Note: the PDK is modified. The flow below ran on ASAP7 with modified .lib files, in which the cells' delays, pin capacitances and power were randomly rescaled. The results are therefore not those of the original ASAP7. The other PDK files (.lef, .gds, wire RC) are unchanged.

File: src/rtl/mem_arbiter_if.sv
// Requester and RAM-side signal bundle for mem_arbiter.
// Stat signals exist only with MEM_ARBITER_STATS_EN defined.
interface mem_arbiter_if #(
  parameter int ADDR_W = 16,
  parameter int DATA_W = 16
);
  logic              vga_req;
  logic [ADDR_W-1:0] vga_addr;
  logic              vga_gnt;
  logic              vga_rvalid;
  logic              if_req;
  logic [ADDR_W-1:0] if_addr;
  logic              if_gnt;
  logic              if_rvalid;
  logic              d_req;
  logic              d_we;
  logic [ADDR_W-1:0] d_addr;
  logic [DATA_W-1:0] d_wdata;
  logic              d_gnt;
  logic              d_rvalid;
  logic [DATA_W-1:0] rdata;
  logic              ram_en;
  logic              ram_we;
  logic [ADDR_W-1:0] ram_addr;
  logic [DATA_W-1:0] ram_wdata;
  logic [DATA_W-1:0] ram_rdata;
`ifdef MEM_ARBITER_STATS_EN
  logic [15:0]       stat_vga_grants;
  logic [15:0]       stat_cpu_stall;
`endif

  modport slave (
`ifdef MEM_ARBITER_STATS_EN
    output stat_vga_grants, stat_cpu_stall,
`endif
    input  vga_req, vga_addr,
    input  if_req, if_addr,
    input  d_req, d_we, d_addr, d_wdata,
    input  ram_rdata,
    output vga_gnt, vga_rvalid,
    output if_gnt, if_rvalid,
    output d_gnt, d_rvalid, rdata,
    output ram_en, ram_we, ram_addr, ram_wdata
  );

  modport master (
`ifdef MEM_ARBITER_STATS_EN
    input  stat_vga_grants, stat_cpu_stall,
`endif
    output vga_req, vga_addr,
    output if_req, if_addr,
    output d_req, d_we, d_addr, d_wdata,
    output ram_rdata,
    input  vga_gnt, vga_rvalid,
    input  if_gnt, if_rvalid,
    input  d_gnt, d_rvalid, rdata,
    input  ram_en, ram_we, ram_addr, ram_wdata
  );
endinterface

File: src/rtl/mem_arbiter.sv
// Shared-RAM arbiter: VGA priority with starvation cap, IF/D round-robin.
// Define MEM_ARBITER_STATS_EN to add grant/stall counters.
module mem_arbiter #(
  parameter int ADDR_W     = 16,
  parameter int DATA_W     = 16,
  parameter int RAM_LAT    = 1,
  parameter int STARVE_MAX = 8
) (
  input  logic          clk,
  input  logic          rst_async,
  mem_arbiter_if.slave  bus
);
  typedef enum logic {IF_NEXT, D_NEXT} rr_e;
  typedef enum logic [1:0] {
    TAG_NONE, TAG_VGA, TAG_IF, TAG_D
  } tag_e;

  localparam logic [7:0] SMAX = 8'(STARVE_MAX);

  rr_e               ptr_q, ptr_d;
  logic [7:0]        starve_q, starve_d;
  logic              cpu_pend;
  logic              vga_win, if_win, d_win;
  tag_e              tag_d;
  tag_e              tag_q [RAM_LAT+1];
  logic              ram_en_q, ram_we_q;
  logic [ADDR_W-1:0] ram_addr_q, ram_addr_d;
  logic [DATA_W-1:0] ram_wdata_q;

  always_comb begin
    cpu_pend = bus.if_req | bus.d_req;
    vga_win  = !rst_async && bus.vga_req &&
               (starve_q < SMAX || !cpu_pend);
    if_win   = !rst_async && !vga_win && bus.if_req &&
               (!bus.d_req || ptr_q == IF_NEXT);
    d_win    = !rst_async && !vga_win && bus.d_req &&
               (!bus.if_req || ptr_q == D_NEXT);
  end

  always_comb begin
    ptr_d      = ptr_q;
    starve_d   = starve_q;
    tag_d      = TAG_NONE;
    ram_addr_d = ram_addr_q;
    unique case (1'b1)
      vga_win: begin
        tag_d      = TAG_VGA;
        ram_addr_d = bus.vga_addr;
      end
      if_win: begin
        tag_d      = TAG_IF;
        ram_addr_d = bus.if_addr;
        ptr_d      = D_NEXT;
      end
      d_win: begin
        tag_d      = bus.d_we ? TAG_NONE : TAG_D;
        ram_addr_d = bus.d_addr;
        ptr_d      = IF_NEXT;
      end
      default: ;
    endcase
    // VGA may only hold CPU off for SMAX consecutive grants
    if (if_win || d_win || !cpu_pend)
      starve_d = 8'd0;
    else if (vga_win && starve_q < SMAX)
      starve_d = starve_q + 8'd1;
  end

  always_ff @(posedge clk or posedge rst_async) begin
    if (rst_async) begin
      ptr_q       <= IF_NEXT;
      starve_q    <= 8'd0;
      ram_en_q    <= 1'b0;
      ram_we_q    <= 1'b0;
      ram_addr_q  <= '0;
      ram_wdata_q <= '0;
      for (int i = 0; i <= RAM_LAT; i++)
        tag_q[i] <= TAG_NONE;
    end else begin
      ptr_q      <= ptr_d;
      starve_q   <= starve_d;
      ram_en_q   <= vga_win | if_win | d_win;
      ram_we_q   <= d_win & bus.d_we;
      ram_addr_q <= ram_addr_d;
      if (d_win)
        ram_wdata_q <= bus.d_wdata;
      tag_q[0] <= tag_d;
      for (int i = 1; i <= RAM_LAT; i++)
        tag_q[i] <= tag_q[i-1];
    end
  end

  assign bus.vga_gnt    = vga_win;
  assign bus.if_gnt     = if_win;
  assign bus.d_gnt      = d_win;
  assign bus.vga_rvalid = tag_q[RAM_LAT] == TAG_VGA;
  assign bus.if_rvalid  = tag_q[RAM_LAT] == TAG_IF;
  assign bus.d_rvalid   = tag_q[RAM_LAT] == TAG_D;
  assign bus.rdata      = bus.ram_rdata;
  assign bus.ram_en     = ram_en_q;
  assign bus.ram_we     = ram_we_q;
  assign bus.ram_addr   = ram_addr_q;
  assign bus.ram_wdata  = ram_wdata_q;

`ifdef MEM_ARBITER_STATS_EN
  logic [15:0] vcnt_q, scnt_q;
  logic        stall;

  assign stall = cpu_pend && !if_win && !d_win;

  always_ff @(posedge clk or posedge rst_async) begin
    if (rst_async) begin
      vcnt_q <= 16'd0;
      scnt_q <= 16'd0;
    end else begin
      if (vga_win && vcnt_q != 16'hFFFF)
        vcnt_q <= vcnt_q + 16'd1;
      if (stall && scnt_q != 16'hFFFF)
        scnt_q <= scnt_q + 16'd1;
    end
  end

  assign bus.stat_vga_grants = vcnt_q;
  assign bus.stat_cpu_stall  = scnt_q;
`endif
endmodule

File: src/flat_wrapper.sv
// flat-port wrapper written by rule: the top's interface ports become plain ports
module mem_arbiter_flat 
#(
  parameter int ADDR_W     = 16,
  parameter int DATA_W     = 16,
  parameter int RAM_LAT    = 1,
  parameter int STARVE_MAX = 8
)
  (clk, rst_async, bus_vga_req, bus_vga_addr, bus_if_req, bus_if_addr, bus_d_req, bus_d_we, bus_d_addr, bus_d_wdata, bus_ram_rdata, bus_vga_gnt, bus_vga_rvalid, bus_if_gnt, bus_if_rvalid, bus_d_gnt, bus_d_rvalid, bus_rdata, bus_ram_en, bus_ram_we, bus_ram_addr, bus_ram_wdata);
  mem_arbiter_if #(.ADDR_W(ADDR_W), .DATA_W(DATA_W)) bus_i ();
  input  logic clk;
  input  logic rst_async;
  input wire logic [$bits(bus_i.vga_req)-1:0] bus_vga_req;
  input wire logic [$bits(bus_i.vga_addr)-1:0] bus_vga_addr;
  input wire logic [$bits(bus_i.if_req)-1:0] bus_if_req;
  input wire logic [$bits(bus_i.if_addr)-1:0] bus_if_addr;
  input wire logic [$bits(bus_i.d_req)-1:0] bus_d_req;
  input wire logic [$bits(bus_i.d_we)-1:0] bus_d_we;
  input wire logic [$bits(bus_i.d_addr)-1:0] bus_d_addr;
  input wire logic [$bits(bus_i.d_wdata)-1:0] bus_d_wdata;
  input wire logic [$bits(bus_i.ram_rdata)-1:0] bus_ram_rdata;
  output wire logic [$bits(bus_i.vga_gnt)-1:0] bus_vga_gnt;
  output wire logic [$bits(bus_i.vga_rvalid)-1:0] bus_vga_rvalid;
  output wire logic [$bits(bus_i.if_gnt)-1:0] bus_if_gnt;
  output wire logic [$bits(bus_i.if_rvalid)-1:0] bus_if_rvalid;
  output wire logic [$bits(bus_i.d_gnt)-1:0] bus_d_gnt;
  output wire logic [$bits(bus_i.d_rvalid)-1:0] bus_d_rvalid;
  output wire logic [$bits(bus_i.rdata)-1:0] bus_rdata;
  output wire logic [$bits(bus_i.ram_en)-1:0] bus_ram_en;
  output wire logic [$bits(bus_i.ram_we)-1:0] bus_ram_we;
  output wire logic [$bits(bus_i.ram_addr)-1:0] bus_ram_addr;
  output wire logic [$bits(bus_i.ram_wdata)-1:0] bus_ram_wdata;
  assign bus_i.vga_req = bus_vga_req;
  assign bus_i.vga_addr = bus_vga_addr;
  assign bus_i.if_req = bus_if_req;
  assign bus_i.if_addr = bus_if_addr;
  assign bus_i.d_req = bus_d_req;
  assign bus_i.d_we = bus_d_we;
  assign bus_i.d_addr = bus_d_addr;
  assign bus_i.d_wdata = bus_d_wdata;
  assign bus_i.ram_rdata = bus_ram_rdata;
  assign bus_vga_gnt = bus_i.vga_gnt;
  assign bus_vga_rvalid = bus_i.vga_rvalid;
  assign bus_if_gnt = bus_i.if_gnt;
  assign bus_if_rvalid = bus_i.if_rvalid;
  assign bus_d_gnt = bus_i.d_gnt;
  assign bus_d_rvalid = bus_i.d_rvalid;
  assign bus_rdata = bus_i.rdata;
  assign bus_ram_en = bus_i.ram_en;
  assign bus_ram_we = bus_i.ram_we;
  assign bus_ram_addr = bus_i.ram_addr;
  assign bus_ram_wdata = bus_i.ram_wdata;
  mem_arbiter #(.ADDR_W(ADDR_W), .DATA_W(DATA_W), .RAM_LAT(RAM_LAT), .STARVE_MAX(STARVE_MAX)) u_core (.clk(clk), .rst_async(rst_async), .bus(bus_i));
endmodule
File: config.mk
export PLATFORM = asap7
export DESIGN_NAME = mem_arbiter_flat
export DESIGN_NICKNAME = d
export VERILOG_FILES = /design/src/rtl/mem_arbiter_if.sv /design/src/rtl/mem_arbiter.sv /design/src/flat_wrapper.sv
export SDC_FILE = /design/constraint.sdc
export NUM_CORES = 1
export LEC_CHECK = 0
export BUFFER_PORTS_ARGS = -buffer_cell BUFx2_ASAP7_75t_R
export CORE_MARGIN = 1.5
export CORE_UTILIZATION = 47
export CORNER = WC
export DETAILED_ROUTE_END_ITERATION = 10
export PLACE_DENSITY = 0.81
export RECOVER_POWER = 100
export SETUP_SLACK_MARGIN = 10.0
export SLEW_MARGIN = 20
export SYNTH_ARGS = -nofsm -noshare
export SYNTH_HDL_FRONTEND = slang
export SYNTH_SLANG_ARGS = --single-unit
export WC_NLDM_LIB_FILES = /design/modified/asap7sc7p5t_AO_RVT_SS_nldm_211120.lib /design/modified/asap7sc7p5t_INVBUF_RVT_SS_nldm_220122.lib /design/modified/asap7sc7p5t_OA_RVT_SS_nldm_211120.lib /design/modified/asap7sc7p5t_SIMPLE_RVT_SS_nldm_211120.lib /design/modified/asap7sc7p5t_SEQ_RVT_SS_nldm_220123.lib
File: constraint.sdc
# times in ps, capacitances in fF
create_clock -name clk -period 920 [get_ports clk]
set_input_delay 184 -clock clk [delete_from_list [all_inputs] [get_ports clk]]
set_output_delay 184 -clock clk [all_outputs]
set_load 1 [all_outputs]
File: asap7_excerpts/config.mk
# Excerpt of asap7/config.mk
# The design's config.mk overrides what is set with ?=.
export DONT_USE_CELLS          = *x1p*_ASAP7* *xp*_ASAP7*
export DONT_USE_CELLS          += SDF* ICG*
export IO_PLACER_H             ?= M4
export IO_PLACER_V             ?= M5
export MIN_ROUTING_LAYER       ?= M2
export MIN_CLK_ROUTING_LAYER   ?= M4
export MAX_ROUTING_LAYER       ?= M7
File: asap7_excerpts/tech.lef
# Excerpt of asap7/lef/asap7_tech_1x_201209.lef
LAYER M2
  TYPE ROUTING ;
  DIRECTION HORIZONTAL ;
  WIDTH 0.018 ;
  PITCH 0.045 0.036 ;
END M2
LAYER M3
  TYPE ROUTING ;
  DIRECTION VERTICAL ;
  PITCH 0.036 ;
  WIDTH 0.018 ;
END M3
LAYER M4
  TYPE ROUTING ;
  DIRECTION HORIZONTAL ;
  PITCH 0.048 ;
  WIDTH 0.024 ;
END M4
LAYER M5
  TYPE ROUTING ;
  DIRECTION VERTICAL ;
  PITCH 0.048 ;
  WIDTH 0.024 ;
END M5
LAYER M6
  TYPE ROUTING ;
  DIRECTION HORIZONTAL ;
  PITCH 0.064 ;
  WIDTH 0.032 ;
END M6
LAYER M7
  TYPE ROUTING ;
  DIRECTION VERTICAL ;
  PITCH 0.064 ;
  WIDTH 0.032 ;
  TYPE ROUTING ;
  DIRECTION VERTICAL ;
END M7
# Excerpt of asap7/lef/asap7sc7p5t_28_R_1x_220121a.lef
SITE asap7sc7p5t
  CLASS CORE ;
  SIZE 0.054 BY 0.270 ;
END asap7sc7p5t
File: asap7_excerpts/setRC.tcl
# Excerpt of asap7/setRC.tcl
# Resistance in kohm and capacitance in fF, per um of wire. Final timing uses extracted values instead.
set_layer_rc -layer M2 -resistance 4.62311E-02 -capacitance 1.84542E-01
set_layer_rc -layer M3 -resistance 3.63251E-02 -capacitance 1.53955E-01
set_layer_rc -layer M4 -resistance 2.03083E-02 -capacitance 1.89434E-01
set_layer_rc -layer M5 -resistance 1.93005E-02 -capacitance 1.71593E-01
set_layer_rc -layer M6 -resistance 1.18619E-02 -capacitance 1.76146E-01
set_layer_rc -layer M7 -resistance 1.25311E-02 -capacitance 1.47030E-01
set_wire_rc -signal -resistance 3.23151E-02 -capacitance 1.73323E-01
set_wire_rc -clock -resistance 5.13971E-02 -capacitance 1.44549E-01
File: asap7_excerpts/modified/cells.lib
/* modified .lib: these are not the original PDK's values */
/* An excerpt, not the whole library; the values are the modified ones that the flow read. Cells:
   for some kinds of gate, the type with the most instances after synthesis (run 1). Some cells of
   the worst setup path after layout (run 1) are included. Some of that path's arcs have their delay
   table, with only the index points near the path's slews and loads. Of an arc's conditions, only
   those that set its delay on the path are kept. Further tables are examples, with their first few
   index points only. Units and nominal conditions, the same in each file, are given once.
   Everything else is left out. */
/* /design/modified/asap7sc7p5t_AO_RVT_SS_nldm_211120.lib (modified) */
library (asap7sc7p5t_AO_RVT_SS_nldm_211120) {
  delay_model : table_lookup;
  capacitive_load_unit (1,ff);
  leakage_power_unit : "1pW";
  time_unit : "1ps";
  voltage_unit : "1V";
  input_threshold_pct_fall : 50;
  input_threshold_pct_rise : 50;
  nom_voltage : 0.63;
  output_threshold_pct_fall : 50;
  output_threshold_pct_rise : 50;
  slew_lower_threshold_pct_fall : 10;
  slew_lower_threshold_pct_rise : 10;
  slew_upper_threshold_pct_fall : 90;
  slew_upper_threshold_pct_rise : 90;
  lu_table_template (delay_template_7x7_x1) {
    variable_1 : input_net_transition;
    variable_2 : total_output_net_capacitance;
  }
  power_lut_template (power_template_7x7_x1) {
    variable_1 : input_transition_time;
    variable_2 : total_output_net_capacitance;
  }
  cell (AO21x1_ASAP7_75t_R) {
    area : 0.08748;
    pin (Y) {
      direction : output;
      function : "(A1 * A2) + (B)";
      timing () {
        related_pin : "B";
        timing_sense : positive_unate;
        timing_type : combinational;
        when : "(!A1 * A2)";
        cell_rise (delay_template_7x7_x1) {
          index_1 ("10, 20, 40");
          index_2 ("0.72, 1.44");
          values ( \
            "22.3409, 27.4656", \
            "26.0037, 31.1239", \
            "31.9039, 37.0967" \
          );
        }
      }
    }
    pin (A1) {
      direction : input;
      capacitance : 0.401315;
    }
    pin (A2) {
      direction : input;
      capacitance : 0.412037;
    }
    pin (B) {
      direction : input;
      capacitance : 0.41273;
    }
  }
  cell (AO222x2_ASAP7_75t_R) {
    area : 0.17496;
    leakage_power () {
      value : 2309.25;
    }
    pin (Y) {
      direction : output;
      function : "(A1 * A2) + (B1 * B2) + (C1 * C2)";
      internal_power () {
        related_pin : "C2";
        when : "(!A1 * !A2 * !B1 * !B2 * C1)";
        rise_power (power_template_7x7_x1) {
          index_1 ("5, 10");
          index_2 ("1.44, 2.88, 5.76");
          values ( \
            "0.152945, 0.158272, 0.164366", \
            "0.151754, 0.157177, 0.16326" \
          );
        }
      }
    }
    pin (A1) {
      direction : input;
      capacitance : 0.394581;
    }
    pin (A2) {
      direction : input;
      capacitance : 0.371313;
    }
    pin (B1) {
      direction : input;
      capacitance : 0.392185;
    }
    pin (B2) {
      direction : input;
      capacitance : 0.358989;
    }
    pin (C1) {
      direction : input;
      capacitance : 0.427009;
    }
    pin (C2) {
      direction : input;
      capacitance : 0.393181;
    }
  }
}
/* /design/modified/asap7sc7p5t_INVBUF_RVT_SS_nldm_220122.lib (modified) */
library (asap7sc7p5t_INVBUF_RVT_SS_nldm_211120) {
  lu_table_template (delay_template_7x7_x1) {
    variable_1 : input_net_transition;
    variable_2 : total_output_net_capacitance;
  }
  cell (BUFx2_ASAP7_75t_R) {
    area : 0.0729;
    leakage_power () {
      value : 1697.31;
    }
    pin (Y) {
      direction : output;
      function : "A";
      timing () {
        related_pin : "A";
        timing_sense : positive_unate;
        timing_type : combinational;
        cell_rise (delay_template_7x7_x1) {
          index_1 ("20, 40, 80, 160, 320");
          index_2 ("1.44, 2.88, 5.76, 11.52, 23.04, 46.08");
          values ( \
            "33.7836, 39.7426, 50.6691, 71.7889, 113.6, 197.001", \
            "41.4733, 47.4554, 58.3921, 79.4171, 121.239, 204.657", \
            "52.9897, 59.1402, 70.2202, 91.3935, 133.078, 216.489", \
            "68.8518, 75.3787, 86.543, 107.844, 149.519, 232.773", \
            "90.2189, 97.5976, 109.43, 130.449, 172.161, 255.822" \
          );
        }
        cell_fall (delay_template_7x7_x1) {
          index_1 ("5, 10, 20");
          index_2 ("5.76, 11.52, 23.04");
          values ( \
            "45.4677, 61.8094, 93.5594", \
            "47.3303, 63.6886, 95.437", \
            "51.4231, 67.8104, 99.5916" \
          );
        }
      }
    }
    pin (A) {
      direction : input;
      capacitance : 0.36468;
    }
  }
  cell (INVx1_ASAP7_75t_R) {
    area : 0.04374;
    leakage_power () {
      value : 544.512;
    }
    pin (Y) {
      direction : output;
      function : "!A";
    }
    pin (A) {
      direction : input;
      capacitance : 0.463013;
    }
  }
  cell (INVx3_ASAP7_75t_R) {
    area : 0.0729;
    pin (Y) {
      direction : output;
      function : "!A";
      timing () {
        related_pin : "A";
        timing_sense : negative_unate;
        timing_type : combinational;
        cell_rise (delay_template_7x7_x1) {
          index_1 ("40, 80, 160");
          index_2 ("11.52, 23.04");
          values ( \
            "52.511, 82.6867", \
            "70.0975, 101.298", \
            "95.0748, 136.363" \
          );
        }
      }
    }
    pin (A) {
      direction : input;
      capacitance : 1.31374;
    }
  }
}
/* /design/modified/asap7sc7p5t_OA_RVT_SS_nldm_211120.lib (modified) */
library (asap7sc7p5t_OA_RVT_SS_nldm_211120) {
  lu_table_template (delay_template_7x7_x1) {
    variable_1 : input_net_transition;
    variable_2 : total_output_net_capacitance;
  }
  power_lut_template (power_template_7x7_x1) {
    variable_1 : input_transition_time;
    variable_2 : total_output_net_capacitance;
  }
  cell (OA21x2_ASAP7_75t_R) {
    area : 0.10206;
    leakage_power () {
      value : 2395.85;
    }
    pin (Y) {
      direction : output;
      function : "(A1 * B) + (A2 * B)";
      timing () {
        related_pin : "A1";
        timing_sense : positive_unate;
        timing_type : combinational;
        cell_rise (delay_template_7x7_x1) {
          index_1 ("5, 10, 20");
          index_2 ("1.44, 2.88");
          values ( \
            "48.3157, 57.5992", \
            "50.7654, 60.0618", \
            "56.2891, 65.5411" \
          );
        }
      }
      internal_power () {
        related_pin : "B";
        when : "(!A1 * A2)";
        rise_power (power_template_7x7_x1) {
          index_1 ("5, 10, 20");
          index_2 ("1.44, 2.88");
          values ( \
            "0.221623, 0.231359", \
            "0.218522, 0.227915", \
            "0.213285, 0.22179" \
          );
        }
      }
    }
    pin (A1) {
      direction : input;
      capacitance : 0.507875;
    }
    pin (A2) {
      direction : input;
      capacitance : 0.537495;
    }
    pin (B) {
      direction : input;
      capacitance : 0.526292;
    }
  }
}
/* /design/modified/asap7sc7p5t_SIMPLE_RVT_SS_nldm_211120.lib (modified) */
library (asap7sc7p5t_SIMPLE_RVT_SS_nldm_211120) {
  lu_table_template (delay_template_7x7_x1) {
    variable_1 : input_net_transition;
    variable_2 : total_output_net_capacitance;
  }
  cell (AND3x1_ASAP7_75t_R) {
    area : 0.08748;
    pin (Y) {
      direction : output;
      function : "(A * B * C)";
      timing () {
        related_pin : "B";
        timing_sense : positive_unate;
        timing_type : combinational;
        cell_rise (delay_template_7x7_x1) {
          index_1 ("80, 160, 320");
          index_2 ("0.72, 1.44, 2.88");
          values ( \
            "81.546, 91.5328, 108.712", \
            "100.246, 110.593, 128.071", \
            "127.592, 138.865, 157.215" \
          );
        }
      }
    }
    pin (A) {
      direction : input;
      capacitance : 0.433448;
    }
    pin (B) {
      direction : input;
      capacitance : 0.403795;
    }
    pin (C) {
      direction : input;
      capacitance : 0.403171;
    }
  }
  cell (AND4x1_ASAP7_75t_R) {
    area : 0.10206;
    leakage_power () {
      value : 1590.91;
    }
    pin (Y) {
      direction : output;
      function : "(A * B * C * D)";
    }
    pin (A) {
      direction : input;
      capacitance : 0.436918;
    }
    pin (B) {
      direction : input;
      capacitance : 0.403643;
    }
    pin (C) {
      direction : input;
      capacitance : 0.400774;
    }
    pin (D) {
      direction : input;
      capacitance : 0.41592;
    }
  }
  cell (NAND2x1_ASAP7_75t_R) {
    area : 0.08748;
    leakage_power () {
      value : 1152.49;
    }
    pin (Y) {
      direction : output;
      function : "(!A) + (!B)";
      timing () {
        related_pin : "A";
        timing_sense : negative_unate;
        timing_type : combinational;
        cell_rise (delay_template_7x7_x1) {
          index_1 ("5, 10, 20");
          index_2 ("0.72, 1.44, 2.88");
          values ( \
            "27.4751, 36.1871, 53.2439", \
            "30.493, 39.2798, 56.4074", \
            "36.9864, 45.7199, 62.8481" \
          );
        }
      }
    }
    pin (A) {
      direction : input;
      capacitance : 0.952646;
    }
    pin (B) {
      direction : input;
      capacitance : 0.952177;
    }
  }
  cell (NOR2x1_ASAP7_75t_R) {
    area : 0.08748;
    leakage_power () {
      value : 1839.44;
    }
    pin (Y) {
      direction : output;
      function : "(!A * !B)";
      timing () {
        related_pin : "A";
        timing_sense : negative_unate;
        timing_type : combinational;
        cell_rise (delay_template_7x7_x1) {
          index_1 ("5, 10, 20");
          index_2 ("0.72, 1.44");
          values ( \
            "20.4987, 27.3344", \
            "22.8979, 29.7843", \
            "27.0512, 33.989" \
          );
        }
      }
    }
    pin (A) {
      direction : input;
      capacitance : 0.676948;
    }
    pin (B) {
      direction : input;
      capacitance : 0.688071;
    }
  }
  cell (OR2x2_ASAP7_75t_R) {
    area : 0.08748;
    leakage_power () {
      value : 1218.66;
    }
    pin (Y) {
      direction : output;
      function : "(A) + (B)";
      timing () {
        related_pin : "A";
        timing_sense : positive_unate;
        timing_type : combinational;
        cell_rise (delay_template_7x7_x1) {
          index_1 ("5, 10, 20");
          index_2 ("1.44, 2.88");
          values ( \
            "46.1182, 55.499", \
            "49.4473, 58.8193", \
            "55.7553, 65.1031" \
          );
        }
      }
    }
    pin (A) {
      direction : input;
      capacitance : 0.406809;
    }
    pin (B) {
      direction : input;
      capacitance : 0.418666;
    }
  }
  cell (TIEHIx1_ASAP7_75t_R) {
    area : 0.04374;
    leakage_power () {
      value : 0.767394;
    }
    pin (H) {
      direction : output;
      function : "1";
    }
  }
  cell (XNOR2x2_ASAP7_75t_R) {
    area : 0.16038;
    leakage_power () {
      value : 2427.17;
    }
    pin (Y) {
      direction : output;
      function : "(A * B) + (!A * !B)";
      timing () {
        related_pin : "A";
        timing_sense : positive_unate;
        timing_type : combinational;
        when : "B";
        cell_rise (delay_template_7x7_x1) {
          index_1 ("5, 10");
          index_2 ("1.44, 2.88");
          values ( \
            "38.6711, 45.8078", \
            "40.276, 47.4152" \
          );
        }
      }
    }
    pin (A) {
      direction : input;
      capacitance : 0.685665;
    }
    pin (B) {
      direction : input;
      capacitance : 0.652681;
    }
  }
}
/* /design/modified/asap7sc7p5t_SEQ_RVT_SS_nldm_220123.lib (modified) */
library (asap7sc7p5t_SEQ_RVT_SS_nldm_220123) {
  lu_table_template (delay_template_7x7) {
    variable_1 : input_net_transition;
    variable_2 : total_output_net_capacitance;
  }
  power_lut_template (passive_power_template_7x1) {
    variable_1 : input_transition_time;
  }
  cell (DFFASRHQNx1_ASAP7_75t_R) {
    area : 0.37908;
    leakage_power () {
      value : 4284.7;
    }
    pin (QN) {
      direction : output;
      function : "IQN";
      timing () {
        related_pin : "CLK";
        timing_sense : non_unate;
        timing_type : rising_edge;
        cell_rise (delay_template_7x7) {
          index_1 ("5, 10, 20");
          index_2 ("0.72, 1.44, 2.88");
          values ( \
            "96.5262, 106.934, 124.191", \
            "98.884, 109.31, 126.563", \
            "103.643, 114.08, 131.334" \
          );
        }
      }
    }
    pin (CLK) {
      direction : input;
      capacitance : 0.399263;
      internal_power () {
        when : "(!D * !RESETN * !SETN * !QN)";
        rise_power (passive_power_template_7x1) {
          index_1 ("5, 10");
          values ( \
            "0.2059, 0.204375" \
          );
        }
      }
    }
    pin (D) {
      direction : input;
      capacitance : 0.485586;
    }
    pin (RESETN) {
      direction : input;
      capacitance : 0.647703;
    }
    pin (SETN) {
      direction : input;
      capacitance : 0.944297;
    }
    ff (IQN,IQNN) {
      clear : "!SETN";
      clocked_on : "CLK";
      next_state : "!D";
      preset : "!RESETN";
    }
  }
}
Results with the modified .lib:
# Word-level counts from Yosys, hierarchy flattened
# Cells that the tools add are included.
# op_classes
muxes	6
order_cmp	1
n_bitwise	5
addsub	1
reduce_logical	21
n_eq_ne	3
# op_table
cell	n
case mux 16 bit (3 select lines)	1
two-way mux 8 bit	2
adder 8 x 1 -> 8 bit (second input constant)	1
logical AND 1 bit	8
< comparator 8 x 4 -> 1 bit (second input constant)	1
case mux 2 bit (3 select lines)	1
zero test 1 bit	5
logical OR 1 bit	5
== test 2 bit (second input constant)	2
nonzero test 2 bit	2
bitwise OR 1 bit	3
nonzero test 3 bit	1
== test 2 x 1 -> 1 bit (second input constant)	1
two-way mux 2 bit	1
case mux 1 bit (2 select lines)	1
bitwise AND 1 bit	1
NOT 1 bit	1
# word_totals
elab_cells	45
out_inout_bits	56
ff_bits	47
in_bits	86

# Longest topological paths before layout
# Gate-level depths: netlist (run 1).
# logic_depth
word_depth	11
mapped_depth	9
ltp_nobuf	6

# Least setup slack after synthesis (run 1)
# No wires, ideal clock.
# synth_path
path_kind	input -> output
from	input rst_async
to	output bus_d_gnt
path_stages	7
arrival_time_ps	629.7
slack_ps	106.3
required_time_ps	736.0
path_cell_list	INVx2 -> AND4x1 -> AO21x1 -> BUFx3 -> INVx3 -> BUFx3 -> BUFx3
# synth_via
elab_chain_len	7
# synth_rtl
item	line_no	rtl
from (decl)	flat_wrapper.sv:12	input logic rst_async;
zero test 1 bit *	mem_arbiter.sv:32, mem_arbiter.sv:36	
logical AND 1 bit (2 in series)	mem_arbiter.sv:32	vga_win = !rst_async && bus.vga_req &&
zero test 1 bit	mem_arbiter.sv:36	d_win = !rst_async && !vga_win && bus.d_req &&
logical AND 1 bit * (3 in series)	mem_arbiter.sv:36	
to (decl)	flat_wrapper.sv:26	output wire logic [$bits(bus_i.d_gnt)-1:0] bus_d_gnt;
# Mark *: on every way between the ends. The rest lies on a longest branch, timed or not.

# Worst setup path after layout (run 1)
# layout_path
from	input rst_async
to	output bus_vga_gnt
# layout_via
elab_chain_len	3
# layout_rtl
item	line_no	rtl
zero test 1 bit	mem_arbiter.sv:32	
logical AND 1 bit (2 in series)	mem_arbiter.sv:32	
to (decl)	flat_wrapper.sv:22	output wire logic [$bits(bus_i.vga_gnt)-1:0] bus_vga_gnt;
# Every way passes these cells.

# Cells and area after synthesis (run 1), for the excerpt's cell types
# synth_cell_usage
lib_cell	n	total_area_um2
DFFASRHQNx1	47	17.817
INVx1	45	1.968
OA21x2	34	3.470
BUFx2	28	2.041
OR2x2	18	1.575
AO222x2	16	2.799
NAND2x1	12	1.050
NOR2x1	8	0.700
AO21x1	7	0.612
AND4x1	4	0.408
AND3x1	3	0.262
XNOR2x2	1	0.160
INVx3	1	0.073
TIEHIx1	1	0.044
other types (8)	23	2.056
total	248	35.036

# Cell delays on the worst setup path of the routed design (run 1)
# Extracted parasitics: loads include the wires, and delays are computed at the effective capacitance, not at the whole load.
# layout_path_start
path_kind	input -> output
input_arrival_ps	184.0
# layout_arcs
lib_cell	pins	edges	wire_delay_in_ps	input_transition_ps	load_cap_fF	arc_delay_ps
BUFx2	A to Y	fall to fall	0.0	0.1	7.38	47.8
INVx3	A to Y	fall to rise	0.9	51.7	12.84	60.2
BUFx2	A to Y	rise to rise	1.0	89.4	27.29	146.1
AND3x1	B to Y	rise to rise	9.1	241.6	0.56	111.7
AO21x1	B to Y	rise to rise	0.0	38.3	1.21	34.9
BUFx2	A to Y	rise to rise	0.2	26.1	1.55	36.5
# layout_capture
arrival_time_ps	632.6
required_time_ps	736.0
slack_ps	103.4

Results with the modified .lib:
==> summary.md, run 1 <==
| Metric | Value |
|---|---|
| Reg power frac | `a little over two fifths` |
| Diode count | `0` |
| Synth cell types | `22` |
| First-pass GRT wire length | `1.26 mm` |
| Pre-Repair DR Iteration Count | `4` |
| Pins Over Slew Limit | `0` |
| Final ANT Viol Nets | `0` |
| Status | `finished clean` |
| RSZ-0062 raised after global routing | `no` |
| Die X | `about 12 um` |
| Final Hold Viols | `0` |
| Crit Path Class | `input port to output port` |
| Routing usage on M3 | `13.9%` |
| Int Pwr | `0.0832 mW` |
| Sink Count | `47` |
| Crit path launch type | `input port` |
| FF+latch count, synth | `47` |
| Final period utilization | `88.8%` |
| # H-tree levels | `2` |
| Clock root buffer master | `BUFx2` |
| Number of global-route vias before repair | `2602` |
| Synthesized area | `35.0 sq um` |
| Arr. time, crit path | `between 600 and 700 ps` |
| Die Ht | `11.6 um` |
| Proportion of layout cells with a drive suffix above 1 | `51.2%` |
| Hold Crit Class | `flop to flop` |
| CP max FO | `35` |
| Row Count | `31` |
| FF/Latch Area | `17.8 sq um` |
| Clk pwr share | `between 15 and 20%` |
| Maximum buffer depth of the clock tree | `2` |
| Total congestion overflow | `0` |
| Avg WL per Cell | `1.81 um` |
| M2 usage | `14.3%` |
| Area of the die | `between 100 and 150 sq um` |
| Crit. End Element | `output port` |
| Fin Setup TNS | `0 ps` |
| Maximum VDD drop | `0.658 mV` |
| Starting Density | `48.8%` |
| Worst-margin pin slew | `257 ps` |
| Final nets | `465` |
| Resize count post-CTS | `0` |
| Clock Latency Late Sink | `91 ps` |
| Largest net degree at the start of global routing | `36` |
| DRT iter0 DRCs | `78` |
| Port buffer count | `109` |
| Maxcap violations | `0` |
| Dpl ws | `164 ps` |
| Fill cell count | `423` |
| CTS tree | `done` |
| I/O pin count | `142` |
| Area growth from synthesis to layout | `28.4%` |
| Reg-to-reg startpoint | `u_core.ptr_q` |
| DP HPWL | `around 640 um` |
| Final worst path period need | `around 820 ps` |
| Sw Pwr | `0.0317 mW` |
| Fin worst setup slack | `between 100 and 150 ps` |
| Via count | `2701` |
| Most common library cell in the layout ignoring fill and taps | `BUFx2` |
| Max Fclk | `1220 MHz` |
| Leakage | `385 nW` |
| Vias/cell | `6.12` |
| Postcts setup bufs | `0` |
| Flop-to-flop setup slack | `206 ps` |
| Required @ worst endpoint | `approximately 740 ps` |
| Most frequent cells in the layout | `117 x BUFx2, 47 x DFFASRHQNx1, 47 x TIEHIx1, 46 x INVx1, 34 x OA21x2` |
| Routed WL | `800 um` |
| Clock slew at reported path FFs | `68 ps` |
| CTS Hold Bufs | `0` |
| GR Util All Layers | `a little over 7%` |
| DR DRC count | `0` |
| Synth Area per Inst | `0.141 sq um` |
| Power Density | `2560 nW/um^2` |
| Syn. warnings | `1` |
| Placer Congestion | `0.511` |
| Comb pwr share | `38.5%` |
| Cell count after synthesis | `248` |
| GRT busiest layer | `M2` |
| Crit path from | `rst_async` |
| Overall power | `0.115 mW` |
| Critical hold path startpoint | `u_core.tag_q[3]` |
| Switch share | `27.5%` |
| Cts bufs inserted | `5` |
| Multi-input logic area | `12.4 sq um` |
| Sequential area share after synthesis | `50.9%` |
| M4 Resource Use GR | `under 10%` |
| Final core utilization | `about 63%` |
| Core area | `71.9 sq um` |
| Max_slew headroom | `19.6%` |
| Clk_skew | `10.5 ps` |
| Setup violations, final | `0` |
[Yosys cell counts (all sizes together)]
cell type / n / share of area, %
TIEHI: 1 / 0.12
XNOR2: 1 / 0.46
AND4: 4 / 1.2
NOR2: 8 / 2.0
AND2: 3 / 0.75
OR3: 9 / 2.2
AO222: 16 / 8.0
AND3: 3 / 0.75
DFFASRHQN: 47 / 51
AO21: 7 / 1.7
INV: 48 / 6.2
AOI21: 1 / 0.33
OR4: 1 / 0.29
OA21: 34 / 9.9
OR2: 18 / 4.5
BUF: 34 / 7.3
NAND2: 12 / 3.0
OA211: 1 / 0.33
[power by group through the flow]
stage	logic (mW)	registers, mW	clock network, mW
floorplan	0.0297	0.0502	0
global placement	0.0445	0.0505	0
detailed placement	0.0448	0.0506	0
CTS	0.0450	0.0495	0.0215
global route	0.0465	0.0499	0.0229
finish	0.0444	0.0495	0.0214
[flip-flops by register name (all words and copies together) (netlist names)]
register and flops:
u_core.bus.ram_en 1, u_core.bus.ram_wdata 16, u_core.tag_q 4, u_core.starve_q 8, u_core.ptr_q 1, u_core.bus.ram_we 1
u_core.bus.ram_addr 16
[layout make-up]
| cell class | count | share of cell area (%) |
|---|---|---|
| Tap cell | 62 | 4.02 |
| Tie cell | 47 | 4.57 |
| Timing Repair Buffer | 112 | 18.1 |
| Inverter | 48 | 4.83 |
| Sequential cell | 47 | 39.6 |
| Clock inverter | 2 | 0.421 |
| Multi-Input combinational cell | 118 | 27.6 |
| Clock buffer | 5 | 0.810 |
[logic make-up after synthesis]
group                     Yosys count  synth area share, %
other                               1                0.125
xor gates and xnor gates            1                0.458
DFF                                47                 50.9
buffers and inverters              82                 13.6
AOI/OAI and AO/OA                  59                 20.3
and+or+nand+nor                    58                 14.7
[through the flow]
step	hold WS [ps]	area (sq um)	cells
final	85.1	45.0	441
after CTS	86.0	45.2	441
after floorplan	86.5	37.0	294
after global routing	88.5	45.0	441
after detailed placement	89.3	44.7	434
after global placement	88.7	44.7	434
[layer usage]
layer  vias to the layer above  routed length, um
M1                        1004                  -
M2                        1392                263
M3                         202                369
M4                         101                 84
M5                           2                 82
M6                           0                  0
M7                           -                  0
[critical path: stages]
cell	delay, ps
BUFx2	48
INVx3	60
BUFx2	146
AND3x1	112
AO21x1	35
BUFx2	37
[path summary, 6_finish.rpt]
path                                            to  cells after the start
min in group asynchronous  u_core.bus.ram_addr[15]                      2
setup reg to reg            u_core.bus.ram_addr[8]                      8
max in group asynchronous       u_core.starve_q[7]                      3
hold reg to reg                    u_core.tag_q[1]                      1
hold / removal                     u_core.tag_q[1]                      1
setup / recovery                       bus_vga_gnt                      6
(Power assumes the default switching activity.)
==> run 2: changes to the inputs <==
--- a/config.mk
+++ b/config.mk
@@ -5,11 +5,13 @@
 export SDC_FILE = /design/constraint.sdc
 export NUM_CORES = 1
 export LEC_CHECK = 0
+export ABC_AREA = 1
 export BUFFER_PORTS_ARGS = -buffer_cell BUFx2_ASAP7_75t_R
 export CORE_MARGIN = 1.5
-export CORE_UTILIZATION = 47
+export CORE_UTILIZATION = 50
 export CORNER = WC
 export DETAILED_ROUTE_END_ITERATION = 10
+export MAX_ROUTING_LAYER = M5
 export PLACE_DENSITY = 0.81
 export RECOVER_POWER = 100
 export SETUP_SLACK_MARGIN = 10.0
Results with the modified .lib:
==> run 2 against run 1 <==
Net effect:
- sequential share of layout area down 5.1 points
- flip-flop and latch count unchanged
- clock skew down 0.42 ps
- critical path depth up 1
- register-to-register slack worse by 60 ps
- count of clock-buffer cells in the layout up 2
- maximum frequency up 0.53%
- synthesized area up 24%
- first-iteration DRC count down 14%
==> summary.md, run 2 <==
| Metric | Value |
|---|---|
| Starting Density | `50.9% (+2.1 points)` |
| Most frequent cells in the layout | `118 x BUFx2, 78 x INVx1, 47 x DFFASRHQNx1, 47 x TIEHIx1, 32 x NOR2x1` |
| Clk_skew | `10.1 ps (-0.424 ps)` |
| M2 usage | `16.0% (+1.8 points)` |
| Maximum buffer depth of the clock tree | `2 (unchanged)` |
| Vias/cell | `5.64 (-7.9%)` |
| FF+latch count, synth | `47 (unchanged)` |
| Synth async-reset ratio | `100% (unchanged)` |
| Status | `finished clean` |
| Final nets | `528 (+14%)` |
| Port buffer count | `109 (unchanged)` |
| Pre-Repair DR Iteration Count | `3 (-1)` |
| First-pass GRT wire length | `1.38 mm (+9.7%)` |
| Routing usage on M3 | `12.0% (-1.9 points)` |
| Placer Congestion | `0.555 (+8.6%)` |
| Die X | `12.3 um (+5.9%)` |
| Die Ht | `12.3 um (+5.9%)` |
| CTS tree | `done` |
| Area growth from synthesis to layout | `19.2%` |
| Largest net degree at the start of global routing | `48 (+33%)` |
| Most common library cell in the layout ignoring fill and taps | `BUFx2` |
| Leakage | `440 nW (+14%)` |
| Flop-to-flop setup slack | `146 ps (-60 ps)` |
| Placed Area | `51.2 sq um (+15%)` |
| Final ANT Viol Nets | `0 (unchanged)` |
| Maximum VDD drop | `0.810 mV (+23%)` |
| M4 Resource Use GR | `2.50% (+0.39 points)` |
| CP max FO | `19 (-46%)` |
| Top cells by count, synth | `73 x INVx1, 47 x DFFASRHQNx1, 43 x BUFx2, 30 x NOR2x1, 20 x NOR3x1` |
| DR DRC count | `0 (unchanged)` |
| Post-synth top area share | `41.1% (-9.8 points)` |
| Final worst path period need | `812 ps (-4.30 ps)` |
| Int Pwr | `0.0853 mW (+2.5%)` |
| Synth cell types | `26 (+18%)` |
| Sink Count | `47 (unchanged)` |
| Max Fclk | `1230 MHz (+0.53%)` |
| Fin worst setup slack | `108 ps (+4.30 ps)` |
| Clock root buffer master | `BUFx2` |
| GR Util All Layers | `9.18% (+2.1 points)` |
| Pins Over Slew Limit | `0 (unchanged)` |
| Syn. warnings | `1 (unchanged)` |
| Switch share | `30.2% (+2.7 points)` |
| Crit path launch type | `flop` |
| Via count | `2883 (+6.7%)` |
| DRT iter0 DRCs | `67 (-14%)` |
| Postcts setup bufs | `0 (unchanged)` |
| Max_slew headroom | `12.2% (-7.4 points)` |
| CTS Hold Bufs | `0 (unchanged)` |
| Crit. End Element | `output port` |
| DP HPWL | `695 um (+8.7%)` |
| Final Hold Viols | `0 (unchanged)` |
| I/O pin count | `142 (unchanged)` |
| Clk pwr share | `22.0% (+3.5 points)` |
| Synthesized area | `43.4 sq um (+24%)` |
| Avg WL per Cell | `1.69 um (-7.0%)` |
| Reg2reg end | `u_core.starve_q[6]` |
| Dpl ws | `130 ps (-33.4 ps)` |
| Diode count | `0 (unchanged)` |
| Number of global-route vias before repair | `2823 (+8.5%)` |
| RSZ-0062 raised after global routing | `no` |
| Cell with the most instances after synthesis | `INVx1` |
| Top cells by area, synth | `DFFASRHQNx1 41%, NOR3x1 7.4%, INVx1 7.4%` |
| Sw Pwr | `0.0371 mW (+17%)` |
| Crit Path Class | `flop to output port` |
| Maxcap violations | `0 (unchanged)` |
| Sequential area share after synthesis | `41.1% (-9.8 points)` |
| Most used DFF post-synth | `DFFASRHQNx1` |
| Power Density | `2370 nW/um^2 (-7.3%)` |
| Proportion of layout cells with a drive suffix above 1 | `33.0% (-18 points)` |
| Reg-to-reg startpoint | `u_core.ptr_q` |
| Post-synth top area cell | `DFFASRHQNx1` |
| Total congestion overflow | `0 (unchanged)` |
| Comb pwr share | `36.7% (-1.8 points)` |
| Row Count | `34 (+9.7%)` |
| Area of the die | `152 sq um (+12%)` |
| # H-tree levels | `2 (unchanged)` |
| Reg power frac | `41.3% (-1.6 points)` |
| GRT busiest layer | `M2` |
| Required @ worst endpoint | `736 ps (about the same)` |
| Core area | `85.3 sq um (+19%)` |
| Resize count post-CTS | `0 (unchanged)` |
| Fin Setup TNS | `0 ps (unchanged)` |
| Post-Layout Inst Area | `51.7 sq um (+15%)` |
| Hold path endpoint | `u_core.tag_q[0]` |
| Cts bufs inserted | `5 (unchanged)` |
| Critical hold path startpoint | `u_core.tag_q[2]` |
| Worst-margin pin slew | `281 ps (+23.6 ps)` |
| Hold Path Stages | `1 (unchanged)` |
| Setup violations, final | `0 (unchanged)` |
| Final period utilization | `88.3% (-0.47 points)` |
| Reg2Reg Depth | `6 (-2)` |
| Arr. time, crit path | `628 ps (-4 ps)` |
| Clock Latency Late Sink | `90 ps (about the same)` |
| Hold Crit Class | `flop to flop` |
| Clock slew at reported path FFs | `70 ps (+2 ps)` |
| Routed WL | `862 um (+7.8%)` |
| Cell count after synthesis | `328 (+32%)` |
| Synth Area per Inst | `0.132 sq um (-6.4%)` |
| Fill cell count | `485 (+15%)` |
run 2: cell families after synthesis:
group / count (synthesis) / synth area share (%)
AOI/OAI and AO/OA: 63 / 18.1
DFF: 47 / 41.1
other: 1 / 0.101
xor gates and xnor gates: 3 / 1.11
buffers and inverters: 143 / 20.6
and+or+nand+nor: 71 / 19.1
run 2: worst max path at each step:
stage                                   from          to
after global routing      u_core.starve_q[5]  bus_if_gnt
after CTS                       u_core.ptr_q  bus_if_gnt
after global placement             bus_d_req  bus_if_gnt
final                     u_core.starve_q[3]  bus_if_gnt
after floorplan                    rst_async   bus_d_gnt
after detailed placement           bus_d_req  bus_if_gnt
run 2: worst max-delay path, stage by stage, from the launching register on:
cell and delay (ps):
DFFASRHQNx1 144, NAND2x1 58, NOR2x1 68, AOI211x1 36, INVx1 37, BUFx6f 56, NOR2x2 72, BUFx2 64
run 2: final cells by class:
type                            instances  area (sq um)  share of cell area [%]
Sequential cell                        47          17.8                    34.5
Timing Repair Buffer                  114          8.38                    16.2
Clock buffer                            7         0.627                    1.21
Tie cell                               47          2.06                    3.98
Tap cell                               68          1.98                    3.83
Clock inverter                          1         0.117                   0.226
Inverter                               90          4.26                    8.23
Multi-Input combinational cell        137          16.5                    31.9
run 2: power groups by stage:
stage	registers, mW	clock network [mW]	logic [mW]
CTS	0.0509	0.0277	0.0459
finish	0.0507	0.0270	0.0451
floorplan	0.0514	0	0.0358
global route	0.0513	0.0289	0.0481
global placement	0.0518	0	0.0451
detailed placement	0.0519	0	0.0458
run 2: layer usage:
metal | up-vias | part of all wire (%) | routed length [um]
M1 | 1137 | - | -
M2 | 1456 | 36 | 312
M3 | 202 | 43 | 367
M4 | 88 | 10 | 88
M5 | 0 | 11 | 94
M6 | 0 | 0 | 0
M7 | - | 0 | 0
run 2: per-stage QoR:
step | hold slack (ps) | power [mW] | cells | utilization [%]
global route | 82.7 | 0.128 | 511 | 60.7
finish | 78.9 | 0.123 | 511 | 60.7
detailed placement | 89.5 | 0.0976 | 501 | 60.1
global placement | 88.5 | 0.0969 | 501 | 60.1
CTS | 79.1 | 0.124 | 509 | 61.0
floorplan | 86.5 | 0.0872 | 374 | -
==> run 3: changes to the inputs <==
--- a/config.mk
+++ b/config.mk
@@ -7,7 +7,7 @@
 export LEC_CHECK = 0
 export ABC_AREA = 1
 export BUFFER_PORTS_ARGS = -buffer_cell BUFx2_ASAP7_75t_R
-export CORE_MARGIN = 1.5
+export CORE_MARGIN = 1
 export CORE_UTILIZATION = 50
 export CORNER = WC
 export DETAILED_ROUTE_END_ITERATION = 10
Results with the modified .lib:
==> run 3 against run 2 <==
Net effect:
- global-route usage rose by 1.6 points
- via count fell by 0.59%
- critical endpoint is now u_core.bus.ram_addr[6]
- critical path type is now flop to flop
- die area fell by 16%
- highest routed layer unchanged
- register-to-register slack got worse by 16 ps
- final cell count rose by 0.20%
- clock power rose by 36%
- combinational power barely moved
==> summary.md, run 3 (synthesis gave the netlist of run 2 again) <==
| Metric | Value |
|---|---|
| Crit path launch type | `flop` |
| RSZ-0062 raised after global routing | `no` |
| Maxcap violations | `0 (unchanged)` |
| CTS Hold Bufs | `0 (unchanged)` |
| Routing usage on M3 | `15.2% (+3.1 points)` |
| Max Fclk | `1260 MHz (+2.7%)` |
| DRT iter0 DRCs | `38 (-43%)` |
| Postcts setup bufs | `0 (unchanged)` |
| Final period utilization | `86.0% (-2.3 points)` |
| Clk_skew | `8.51 ps (-1.61 ps)` |
| Final worst path period need | `791 ps (-21.6 ps)` |
| Via count | `2866 (-0.59%)` |
| M4 Resource Use GR | `3.95% (+1.4 points)` |
| CTS tree | `done` |
| Crit. End Element | `flop` |
| DP HPWL | `662 um (-4.8%)` |
| Die X | `11.3 um (-8.1%)` |
| Final Hold Viols | `0 (unchanged)` |
| I/O pin count | `142 (unchanged)` |
| Pins Over Slew Limit | `0 (unchanged)` |
| Maximum VDD drop | `0.901 mV (+11%)` |
| Fill cell count | `482 (-0.62%)` |
| Die Ht | `11.3 um (-8.1%)` |
| Leakage | `448 nW (+1.7%)` |
| Final core utilization | `61.1% (+0.43 points)` |
| Maximum buffer depth of the clock tree | `2 (unchanged)` |
| GRT busiest layer | `M2` |
| Proportion of layout cells with a drive suffix above 1 | `32.2% (-0.75 points)` |
| First-pass GRT wire length | `1.35 mm (-2.2%)` |
| Crit Path Class | `flop to flop` |
| Largest net degree at the start of global routing | `48 (unchanged)` |
| Clock Latency Late Sink | `90 ps (about the same)` |
| Area of the die | `128 sq um (-16%)` |
| CP max stage delay | `147 ps (+2 ps)` |
| Power Density | `2540 nW/um^2 (+7.2%)` |
| CP max FO | `19 (unchanged)` |
| Placer Congestion | `0.588 (+6.0%)` |
| Resize count post-CTS | `0 (unchanged)` |
| Slowest CP cell | `DFFASRHQNx1` |
| CP most frequent cell | `NOR2x1` |
| Pre-Repair DR Iteration Count | `2 (-1)` |
| Row Count | `34 (unchanged)` |
| Starting Density | `50.9% (unchanged)` |
| Worst-margin pin slew | `262 ps (-19.3 ps)` |
| Clock root buffer master | `BUFx2` |
| Final ANT Viol Nets | `0 (unchanged)` |
| Sink Count | `47 (unchanged)` |
| Number of global-route vias before repair | `2963 (+5.0%)` |
| Cts bufs inserted | `5 (unchanged)` |
| Arr. time, crit path | `846 ps (+217 ps)` |
| Fin Setup TNS | `0 ps (unchanged)` |
| Total congestion overflow | `0 (unchanged)` |
| Final nets | `529 (+0.19%)` |
| Clock slew at reported path FFs | `70 ps (about the same)` |
| Diode count | `0 (unchanged)` |
| Core area | `85.3 sq um (unchanged)` |
| Most common library cell in the layout ignoring fill and taps | `BUFx2` |
| Avg WL per Cell | `1.63 um (-3.3%)` |
| M2 usage | `17.6% (+1.5 points)` |
| Port buffer count | `109 (unchanged)` |
| Vias/cell | `5.60 (-0.78%)` |
| Required @ worst endpoint | `975 ps (+239 ps)` |
| Max_slew headroom | `18.3% (+6.0 points)` |
| # H-tree levels | `2 (unchanged)` |
| DR DRC count | `0 (unchanged)` |
| Most frequent cells in the layout | `118 x BUFx2, 82 x INVx1, 47 x DFFASRHQNx1, 47 x TIEHIx1, 32 x NOR2x1` |
| Hold Path Stages | `1 (unchanged)` |
| Area growth from synthesis to layout | `20.1%` |
| Status | `finished clean` |
| Routed WL | `835 um (-3.1%)` |
| Hold Crit Class | `flop to flop` |
| Reg2Reg Depth | `10 (+4)` |
| Setup violations, final | `0 (unchanged)` |
| GR Util All Layers | `10.8% (+1.6 points)` |
| Crit path cell chain | `NAND2x1 -> NOR2x1 -> AOI21x1 -> INVx1 -> AOI211x1 -> BUFx2 -> NOR2x1 -> INVx8 -> NOR2x1 -> AOI21x1` |
run 3: final cells by class:
cell class	count	area [sq um]	share of cell area, %
inverter	90	4.20	8.06
clock inverter	1	0.0729	0.140
clock buffer	7	0.948	1.82
tie	47	2.06	3.95
timing repair buffer	115	8.53	16.4
tap	68	1.98	3.81
sequential	47	17.8	34.2
multi-input combinational	137	16.5	31.6
run 3: path summary, 6_finish.rpt:
path | slack [ps] | to | start
max | 129 | u_core.bus.ram_addr[6] | u_core.starve_q[3]
min | 84 | u_core.tag_q[0] | u_core.tag_q[2]
max reg2reg | 129 | u_core.bus.ram_addr[6] | u_core.starve_q[3]
min reg2reg | 84 | u_core.tag_q[0] | u_core.tag_q[2]
max in group asynchronous | 658 | u_core.bus.ram_wdata[0] | rst_async
min in group asynchronous | 103 | u_core.starve_q[1] | rst_async
run 3: metrics by stage:
step	instance area [sq um]	power [mW]	hold slack, ps	setup WS (ps)	instances
floorplan	45.4	0.0872	86.5	297	374
global placement	51.4	0.0969	89.5	221	502
detailed placement	51.4	0.0977	89.4	207	502
CTS	52.4	0.134	86.2	168	510
global route	52.1	0.138	89.3	82.3	512
finish	52.1	0.133	84.4	129	512
run 3: critical path, delay by kind of cell, from the launching register on:
family          cells  cell delay [ps]
buf+inv             3              209
compound gates      3               84
flops               1              147
simple gates        4              310
run 3: per-layer routing:
metal / part of all wire [%] / wire length [um]
M7: 0 / 0
M6: 0 / 0
M5: 8.6 / 72
M4: 12 / 97
M3: 43 / 360
M2: 37 / 305
run 3: report_power, final:
| part | switching (mW) | internal [mW] | total, mW |
|---|---|---|---|
| logic | 0.0193 | 0.0258 | 0.0454 |
| clock network | 0.0142 | 0.0224 | 0.0366 |
| registers | 0.00381 | 0.0466 | 0.0505 |
| total | 0.0373 | 0.0948 | 0.133 |
